--- config.mk ---
export PLATFORM = ihp-sg13g2
export DESIGN_NAME = fwd_hazard_scoreboard
export DESIGN_NICKNAME = d
export VERILOG_FILES = /design/src/rtl/fwd_pkg.sv /design/src/rtl/fwd_src_match.sv /design/src/rtl/fwd_hazard_scoreboard.sv
export SDC_FILE = /design/constraint.sdc
export NUM_CORES = 1
export LEC_CHECK = 0
export BUFFER_PORTS_ARGS = -buffer_cell sg13g2_buf_1
export CELL_PAD_IN_SITES_DETAIL_PLACEMENT = 1
export CELL_PAD_IN_SITES_GLOBAL_PLACEMENT = 1
export CORE_ASPECT_RATIO = 1.4
export CORE_MARGIN = 24
export CORE_UTILIZATION = 35
export DETAILED_ROUTE_END_ITERATION = 7
export GPL_TIMING_DRIVEN = 1
export PLACE_DENSITY = 0.72
export SLEW_MARGIN = 15
export SYNTH_ARGS = -nofsm -noshare
export SYNTH_HDL_FRONTEND = slang
export SYNTH_HIERARCHICAL = 1
export SYNTH_SLANG_ARGS = --single-unit
export TNS_END_PERCENT = 100
--- constraint.sdc ---
create_clock -name clk -period 2.5 [get_ports clk]
set_input_delay 0.25 -clock clk [delete_from_list [all_inputs] [get_ports clk]]
set_output_delay 0.25 -clock clk [all_outputs]
set_load 0.005 [all_outputs]
--- src/rtl/fwd_pkg.sv ---
// fwd_pkg: shared slot record and EX bypass-mux select encoding for the hazard scoreboard.
package fwd_pkg;

    // Upper bound on REG_AW; narrower register addresses are zero-extended into the slot record.
    localparam int MAX_REG_AW = 8;

    localparam int FWD_SEL_RF  = 0;
    localparam int FWD_SEL_MEM = 1;
    localparam int FWD_SEL_WB  = 2;

    typedef struct packed {
        logic                  valid;
        logic [MAX_REG_AW-1:0] dest;
        logic                  wb_en;
        logic                  mem_read;
    } slot_t;

    // A producer k stages ahead of ID is one mux input further down the EX bypass mux.
    function automatic int stage_sel(input int k);
        return k + 1;
    endfunction

endpackage

--- src/rtl/fwd_src_match.sv ---
// fwd_src_match: youngest-producer priority encoder for one source operand against the in-flight slots.
module fwd_src_match
    import fwd_pkg::*;
#(
    parameter int NUM_STAGES = 3,
    parameter int REG_AW     = 4,
    parameter int SEL_W      = $clog2(NUM_STAGES)
) (
    input  logic [REG_AW-1:0] src,
    input  logic              used,
    input  slot_t             slots [NUM_STAGES],
    output logic              hit,
    output logic              load_hit,
    output logic [SEL_W-1:0]  sel
);

    logic [NUM_STAGES-2:0] match;

    // The WB slot is excluded: the register file already returns its value this cycle.
    always_comb begin
        match = '0;
        for (int k = 0; k < NUM_STAGES - 1; k++)
            match[k] = used & slots[k].valid & slots[k].wb_en &
                       (slots[k].dest == MAX_REG_AW'(src));
    end

    assign hit      = |match;
    assign load_hit = match[0] & slots[0].mem_read;

    always_comb begin
        sel = SEL_W'(FWD_SEL_RF);
        for (int k = NUM_STAGES - 2; k >= 0; k--)
            if (match[k]) sel = SEL_W'(stage_sel(k));
    end

endmodule

--- src/rtl/fwd_hazard_scoreboard.sv ---
// fwd_hazard_scoreboard: tracks in-flight destinations, raises load-use/no-forward stalls
// and registers the EX bypass selects for the instruction leaving ID.
module fwd_hazard_scoreboard
    import fwd_pkg::*;
#(
    parameter int NUM_SRC    = 2,
    parameter int REG_AW     = 4,
    parameter int NUM_STAGES = 3,
    parameter int SEL_W      = $clog2(NUM_STAGES),
    parameter int CNT_W      = 16
) (
    input  logic                      clk,
    input  logic                      rst,
    input  logic                      fwd_en,
    input  logic                      freeze,
    input  logic                      flush,
    input  logic                      id_valid,
    input  logic [NUM_SRC*REG_AW-1:0] id_src,
    input  logic [NUM_SRC-1:0]        id_src_used,
    input  logic [REG_AW-1:0]         id_dest,
    input  logic                      id_wb_en,
    input  logic                      id_mem_read,
    output logic                      stall,
    output logic [NUM_SRC*SEL_W-1:0]  fwd_sel,
    output logic [CNT_W-1:0]          stall_cnt
);

    slot_t                    slots [NUM_STAGES];
    logic [NUM_SRC-1:0]       hit;
    logic [NUM_SRC-1:0]       load_hit;
    logic [NUM_SRC*SEL_W-1:0] sel;

    genvar i;
    generate
        for (i = 0; i < NUM_SRC; i++) begin : g_src
            fwd_src_match #(
                .NUM_STAGES(NUM_STAGES),
                .REG_AW    (REG_AW),
                .SEL_W     (SEL_W)
            ) u_match (
                .src     (id_src[i*REG_AW +: REG_AW]),
                .used    (id_src_used[i]),
                .slots   (slots),
                .hit     (hit[i]),
                .load_hit(load_hit[i]),
                .sel     (sel[i*SEL_W +: SEL_W])
            );
        end
    endgenerate

    // With forwarding only a load in EX cannot be bypassed; without it every un-retired producer blocks.
    assign stall = id_valid & ~flush & (fwd_en ? |load_hit : |hit);

    always_ff @(posedge clk) begin
        if (rst) begin
            for (int k = 0; k < NUM_STAGES; k++) slots[k] <= '0;
            fwd_sel   <= '0;
            stall_cnt <= '0;
        end else if (!freeze) begin
            for (int k = NUM_STAGES - 1; k > 0; k--) slots[k] <= slots[k-1];
            slots[0] <= '{valid:    id_valid & ~stall & ~flush,
                          dest:     MAX_REG_AW'(id_dest),
                          wb_en:    id_wb_en,
                          mem_read: id_mem_read};
            fwd_sel <= (fwd_en & ~stall & ~flush) ? sel : '0;
            if (stall && !(&stall_cnt)) stall_cnt <= stall_cnt + 1'b1;
        end
    end

endmodule

==> reports/results.ini, run 1 <==
[hold_path]
hp-class = primary input to register

[cts]
cts_setup_buffers = 0
root_buffer = buf_4
clock_tree.buffer_depth = 2
clk_pin_slew_ps = 40
tritoncts = built
clk_latency_ps = 230
cts_made_buffers = 9
ctsResizeCount = 0
cts.sinks = 33
ctsHtreeMaxLevel = 3
ctsHoldBuffers = 0

[cells_and_area]
final_common_cell = buf_1
ff_latch_area_um2 = 1617
drive_above_1_share = 0.05590
fill_cells = 706
diodes = 0
multi_input_area_um2 = 1693
area.growth.synth_to_final_pct = 23.15
final_cell_mix = 50 x buf_1, 33 x dfrbpq_1, 33 x tiehi
nets = 339

[global_routing]
overflow = 0
grt_max_degree = 9
grt_pass1_vias = 1826
grt_usage = 0.05015
antenna_found_initial = 0
grt_pass1_wl_um = 11930

[drt]
metal2_length_um = 4184
wl_per_cell_um = 22.78
via_per_inst = 5.205
vias = 1676
routed_wl_um = 7335
ant_nets = 0
dr.first_iter.drc_count = 78
dr_wl_metal3_um = 3083
firstDrtPassIters = 4
drc = 0
route.metal4.wl_um = 67

[sta]
fmax_mhz = 567.1
fin_crit_ps = 1763
fin_crit_sh = 0.7053
final.setup.tns_ps = 0
fin_skew_ps = 3.122
setup_ws_ps = 736.7
rsz0062_at_grt = no
hold_viol = 0
setup_viol = 0
slew_viol_final = 0
relSlewSlack = 0.8373
drv_fanout = 0
worstMarginPinSlew_ps = 408.0

[placement]
gp_congestion = 0.5125
dpl_worst_slack_ps = 699.5
portBuffers = 42
hpwl_um = 5958

[critical_path]
critPathMaxFanout = 5
slowest_stage = dfrbpq_1
cp_num_buf_inv = 1
critPathKind = register to output pin
worstPathRequired_ps = 2250
worstSetupStartpointType = register
path_cells = xor2_1, nor4_2, nand4_1, nand2b_1, nor3_1, a21o_1, nor3_1, buf_1
crit_arrival_ps = 1510
endpoint_kind = output pin
slowest_delay_ps = 210
critical_path.top_delay_family = simple AND/OR/NAND/NOR gates
crit_top_cell = nor3_1

[die]
row_count = 30
die_width_um = 132.0
die-area_um2 = 21850
taps = 0
initial_core_util = 0.3649
io_pins = 43
die_h_um = 165.6
core_um2 = 9471

[power_and_ir_drop]
p_per_area_nw_per_um2 = 249.3
p_leak_uw = 0.3024
ir_drop_mv = 2.495

[outcome]
status = completed

[synthesis]
yosysWarnings = 5
syn_inst = 219
syn_avg_cell_area_um2 = 15.78
syn_area_um2 = 3456

[job]
maxCapViolCount = 0

[state kept, by name (all words and copies together) (netlist names)]
name / flops
fwd_sel: 4
stall_cnt: 16
slots: 13
[power by group]
group          internal (uW)  switching (uW)  total [uW]
Sequential               722            5.92         728
Combinational           23.8            35.8        59.6
Clock                    140             133         273
Total                    886             175        1060
[metrics by stage]
stage	instance area (um^2)	utilization	hold slack, ps	power, uW	cells
after global placement	4088	0.4316	302.8	794.7	306
after detailed placement	4088	0.4316	302.4	795.5	306
final	4257	0.4494	204.4	1061	322
after global routing	4257	0.4494	184.1	1108	322
after CTS	4257	0.4494	195.5	1072	322
after floorplan	3798	-	283.0	775.2	266
[area by class of cell]
type	count	area share
clock buffer	9	0.03069
clock inverter	7	0.008951
inverter	11	0.01407
multi-input combinational	163	0.3977
sequential	33	0.3798
tie	49	0.08355
timing repair buffer	50	0.08525
[path summary, 6_finish.rpt]
kind                            cells after the start  slack [ps]                    endpoint                       start
worst max-delay path                                8         740                       stall      slots[15]$_SDFFE_PP0N_
worst min-delay path                                3         200      slots[23]$_SDFFE_PP0N_                    id_wb_en
worst max register to register                      9         840  stall_cnt[14]$_SDFFE_PP0P_      slots[15]$_SDFFE_PP0N_
worst min register to register                      2         310  stall_cnt[15]$_SDFFE_PP0P_  stall_cnt[15]$_SDFFE_PP0P_
[per-layer routing]
| metal | vias to the layer above | share of wire | global-route usage |
|---|---|---|---|
| Metal1 | 938 | - | - |
| Metal5 | - | 0 | 0 |
| Metal2 | 724 | 0.57 | 0.1374 |
| Metal3 | 14 | 0.42 | 0.07210 |
| Metal4 | 0 | 0.0091 | 0 |
[worst reg2reg max path, delay by kind of cell, from the launching register on]
kind | cells | stage delay [ps]
and+or+nand+nor | 7 | 1060
DFF | 1 | 210
AOI/OAI and AO/OA | 1 | 160
xor gates and xnor gates | 1 | 120
No activity file was read; power rests on OpenSTA's default activity.
==> inputs of run 2 (changes only) <==
- ABC_AREA: unset -> 1
- clock period: 2.5 -> 1.8 ns (I/O delays scaled with it)
==> run 2 against run 1 <==
  * Clock power is 41% higher
  * Combinational power rose by 100%
  * Die area rose by 7.6%
  * First-iteration DRC count rose by 10%
  * Synthesized cell count grew 30%
  * Critical path type is now register to register
  * Synthesized area rose by 11%
  * Sequential power grew 41%
  * Critical path depth increased by 6
  * Worst hold slack lost 59 ps
  * Worst setup slack got worse by 630 ps
  * Utilization is 0.40 points higher
==> reports/results.ini, run 2 <==
[outcome]
status = completed

[cts]
clk_pin_slew_ps = 40
ctsHoldBuffers = 0
root_buffer = buf_4
cts.sinks = 33
cts_made_buffers = 9
ctsHtreeMaxLevel = 3
clk_latency_ps = 230
tritoncts = built
clock_tree.buffer_depth = 2

[critical_path]
critical_path.top_delay_family = simple AND/OR/NAND/NOR gates
rr_startpoint = stall_cnt[2]$_SDFFE_PP0P_
path_cells = inv_1, nor3_2, nand4_1, buf_2, nor3_2, nand3_1, nor3_2, nand3_1, buf_4, buf_1, buf_1, nand2_1, inv_1, nor3_1
critPathKind = register to register
critPathMaxFanout = 6
cp_num_buf_inv = 6
worstPathRequired_ps = 1900
r2r-end = stall_cnt[0]$_SDFFE_PP0P_
reg2regPathDepth = 14
slowest_stage = dfrbpq_1
slowest_delay_ps = 220
endpoint_kind = register
crit_arrival_ps = 1790
r2r_slack_ps = 110
worstSetupStartpointType = register
crit_top_cell = nor3_2

[global_routing]
grt_usage = 0.05365
overflow = 0
metal3_usage = 0.06933
grt_use_metal4 = 0.001583
busiest_layer = Metal2
grt_pass1_vias = 2156
antenna_found_initial = 0
grt_util_metal2 = 0.1533
grt_max_degree = 9
grt_pass1_wl_um = 13690

[drt]
via_per_inst = 4.922
routed_wl_um = 8656
ant_nets = 0
wl_per_cell_um = 21.01
firstDrtPassIters = 4
drc = 0
dr.first_iter.drc_count = 86
vias = 2028

[die]
row_count = 32
taps = 0
core_um2 = 10680
initial_core_util = 0.3606
io_pins = 43
die-area_um2 = 23520
die_width_um = 136.7
die_h_um = 172.1

[sta]
setup_viol = 0
fin_crit_sh = 0.9393
hold_viol = 0
fin_skew_ps = 3.684
fin_crit_ps = 1691
worstMarginPinSlew_ps = 217.3
final.setup.tns_ps = 0
drv_fanout = 0
slew_viol_final = 0
relSlewSlack = 0.9133
hold_ws_ps = 145.5
fmax_mhz = 591.4

[job]
maxCapViolCount = 0

[cells_and_area]
area.growth.synth_to_final_pct = 25.77
drive_above_1_share = 0.09951
diodes = 0
ff_latch_area_um2 = 1617
final_cell_mix = 63 x buf_1, 40 x inv_1, 39 x nand2_1
final_common_cell = buf_1
multi_input_area_um2 = 1952
largest_reg_flops = 16
nets = 429
fill_cells = 831
top_register = stall_cnt
top_regs = stall_cnt: 16 flops, slots: 13 flops, fwd_sel: 4 flops

[placement]
gp_congestion = 0.4690
hpwl_um = 7145
portBuffers = 42

[synthesis]
syn_inst = 285
syn_area_um2 = 3852
yosysWarnings = 5
syn_avg_cell_area_um2 = 13.52

[power_and_ir_drop]
p_leak_uw = 0.3327
power_uw = 1537
p_per_area_nw_per_um2 = 317.4
ir_drop_mv = 3.164

[hold_path]
min_from = id_dest[3]
whs_endpoint = slots[27]$_SDFFE_PP0N_
hp-class = primary input to register
hold_depth = 3

[run 2: layout make-up]
cell class | instances | share of cell area
flip-flops and latches | 33 | 0.3337
repair buffers | 67 | 0.1030
clock buffers | 9 | 0.02697
tie cells | 57 | 0.08539
clock inverters | 7 | 0.007865
multi-input cells | 204 | 0.4030
inverters | 35 | 0.04007
[run 2: where the power goes]
| group | internal [uW] | switching, uW |
|---|---|---|
| Combinational | 47.0 | 74.0 |
| Clock | 195 | 190 |
| Sequential | 1020 | 16.1 |
| Total | 1260 | 280 |
[run 2: repair_timing]
action                                  in CTS  in global routing
setup buffers                                0                  4
endpoints found under the setup margin       6                 16
pin swaps                                    0                  2
gates resized for setup                      1                  5
[run 2: worst max-delay path by stage]
stage / startpoint / endpoint / slack [ps] / depth (start not counted)
3_3_place_gp: stall_cnt[2]$_SDFFE_PP0P_ / stall_cnt[11]$_SDFFE_PP0P_ / 40 / 10
5_1_grt: stall_cnt[2]$_SDFFE_PP0P_ / stall_cnt[1]$_SDFFE_PP0P_ / -60 / 15
3_5_place_dp: id_src[6] / stall_cnt[14]$_SDFFE_PP0P_ / -50 / 13
4_1_cts: stall_cnt[2]$_SDFFE_PP0P_ / stall_cnt[4]$_SDFFE_PP0P_ / -30 / 11
2_1_floorplan: slots[24]$_SDFFE_PP0N_ / stall_cnt[9]$_SDFFE_PP0P_ / 190 / 14
6_report: stall_cnt[2]$_SDFFE_PP0P_ / stall_cnt[0]$_SDFFE_PP0P_ / 110 / 14
[run 2: tightest hold or removal path: stages]
cell and delay, ps:
buf_1 50, o21ai_1 80, a21oi_1 30
[run 2: per-layer routing]
| metal | wire length [um] | vias up | share of wire |
|---|---|---|---|
| Metal2 | 5139 | 856 | 0.59 |
| Metal4 | 326 | 3 | 0.038 |
| Metal1 | - | 1134 | - |
| Metal5 | 6 | - | 0.00069 |
| Metal3 | 3183 | 35 | 0.37 |
[run 2: through the flow]
step	area (um^2)	worst slack (ps)	utilization	cells
4_1_cts	4779	-25.42	0.4474	408
3_3_place_gp	4607	41.67	0.4312	392
6_report	4844	109.2	0.4535	412
5_1_grt	4844	-55.99	0.4535	412
3_5_place_dp	4607	-46.90	0.4312	392
2_1_floorplan	4251	194.2	-	340
==> inputs of run 3 (changes only) <==
- BUFFER_PORTS_ARGS: -buffer_cell sg13g2_buf_1 -> -buffer_cell sg13g2_buf_2
- CORE_UTILIZATION: 35 -> 45
- PLACE_DENSITY: 0.72 -> 0.88
==> run 3 against run 2 <==
  * Sequential share of layout area fell by 0.30 points
  * Power up 0.71%
  * Critical path depth is 1 lower
  * Die area down 16%
  * Global-route usage up 1.1 points
  * Highest routed layer is now Metal4
  * Clock skew increased by 0.91 ps
==> reports/results.ini, run 3 (synthesized netlist as in run 2, its figures left out) <==
[outcome]
status = completed

[drt]
vias = 2079
wl_per_cell_um = 22.04
dr.first_iter.drc_count = 110
routed_wl_um = 9079
ant_nets = 0
firstDrtPassIters = 4
drc = 0
via_per_inst = 5.046

[job]
maxCapViolCount = 0

[power_and_ir_drop]
p_per_area_nw_per_um2 = 315.0
ir_drop_mv = 2.577
power_uw = 1548
p_leak_uw = 0.1753

[cells_and_area]
drive_above_1_share = 0.2087
final_common_cell = buf_2
post-route-util = 0.5972
area.growth.synth_to_final_pct = 27.60
top_register = stall_cnt
largest_reg_flops = 16
fill_cells = 642
top_regs = stall_cnt: 16 flops, slots: 13 flops, fwd_sel: 4 flops
final_cell_mix = 45 x buf_2, 40 x inv_1, 39 x nand2_1
diodes = 0
nets = 429

[critical_path]
critPathKind = register to register
rr_startpoint = slots[26]$_SDFFE_PP0N_
r2r-end = stall_cnt[6]$_SDFFE_PP0P_
r2r_slack_ps = 110
worstPathRequired_ps = 1910
crit_arrival_ps = 1800
endpoint_kind = register
critPathMaxFanout = 4
reg2regPathDepth = 13
worstSetupStartpointType = register

[global_routing]
overflow = 0
grt_pass1_wl_um = 13700
grt_pass1_vias = 2123
grt_max_degree = 9
antenna_found_initial = 0
grt_usage = 0.06443

[hold_path]
hold_depth = 2
hp-class = primary input to register
min_from = freeze
whs_endpoint = slots[26]$_SDFFE_PP0N_

[sta]
hold_viol = 0
worstMarginPinSlew_ps = 315.3
fin_skew_ps = 4.589
drv_fanout = 0
final.setup.tns_ps = 0
rsz0062_at_grt = yes
relSlewSlack = 0.8743
fmax_mhz = 592.6
slew_viol_final = 0
hold_ws_ps = 145.1
fin_crit_ps = 1688
fin_crit_sh = 0.9375
setup_viol = 0

[cts]
root_buffer = buf_4
cts_made_buffers = 9
clock_tree.buffer_depth = 2
clk_latency_ps = 220
cts.sinks = 33
ctsHtreeMaxLevel = 3
ctsHoldBuffers = 0
tritoncts = built
clk_pin_slew_ps = 40

[die]
die_h_um = 157.5
io_pins = 43
row_count = 28
taps = 0
initial_core_util = 0.4680
core_um2 = 8230
die-area_um2 = 19870
die_width_um = 126.2

[placement]
gp_congestion = 0.5094
portBuffers = 42
hpwl_um = 7266

[run 3: cell types whose count changed in the layout (fill, tap and decap cells not counted)]
cell,previous run,this run
buf_1,63,21
buf_2,3,45
dfrbpq_1,33,28
dfrbpq_2,0,5
nor2b_1,3,4
nor2b_2,3,2
nor4_1,0,1
nor4_2,1,0
[run 3: timing repair]
item	CTS	global route
endpoints found under the setup margin	0	17
resized for setup	0	13
setup buffers	0	7
[run 3: through the flow]
step,cell area [um^2],instances,worst slack [ps]
after floorplan,4251,340,194.2
after global placement,4659,389,111.1
after detailed placement,4659,389,84.22
after CTS,4828,405,8.850
after global routing,4915,412,-66.77
final,4915,412,112.4
[run 3: report_power, final]
group          internal (uW)  switching (uW)
combinational           52.4            75.8
clock                    195             192
sequential              1020            17.1
total                   1260             285
[run 3: cell type report]
class	count	area (um^2)	share of cell area
repair buffers	67	575.2	0.1170
clock buffers	9	130.6	0.02658
multi-input cells	204	1938	0.3942
flip-flops and latches	33	1626	0.3307
tie cells	57	413.7	0.08416
inverters	35	194.1	0.03950
clock inverters	7	38.10	0.007752
[run 3: worst max-delay path by stage]
stage / from / to / slack, ps / cells after the start
after global routing: slots[26]$_SDFFE_PP0N_ / stall_cnt[6]$_SDFFE_PP0P_ / -70 / 13
after floorplan: slots[24]$_SDFFE_PP0N_ / stall_cnt[9]$_SDFFE_PP0P_ / 190 / 14
final: slots[26]$_SDFFE_PP0N_ / stall_cnt[6]$_SDFFE_PP0P_ / 110 / 13
after CTS: slots[23]$_SDFFE_PP0N_ / stall_cnt[7]$_SDFFE_PP0P_ / 9 / 14
after detailed placement: id_src[2] / stall_cnt[7]$_SDFFE_PP0P_ / 80 / 14
after global placement: stall_cnt[1]$_SDFFE_PP0P_ / stall_cnt[0]$_SDFFE_PP0P_ / 110 / 11
[run 3: critical path: stages, from the launching register on]
cell	delay (ps)
dfrbpq_1	220
xnor2_1	170
nand2_1	90
nor2_2	80
nand2_2	60
nand2_1	50
o21ai_1	70
and2_1	90
nor3_2	110
nand2_2	100
nor3_1	280
nand3_1	140
nand2_1	60
nor2_1	40
[run 3: routing by layer]
| metal | vias up | global-route usage | wire length, um |
|---|---|---|---|
| Metal4 | 0 | 0.005277 | 310 |
| Metal5 | - | 0 | 0 |
| Metal1 | 1133 | - | - |
| Metal2 | 908 | 0.1917 | 5589 |
| Metal3 | 38 | 0.07665 | 3180 |
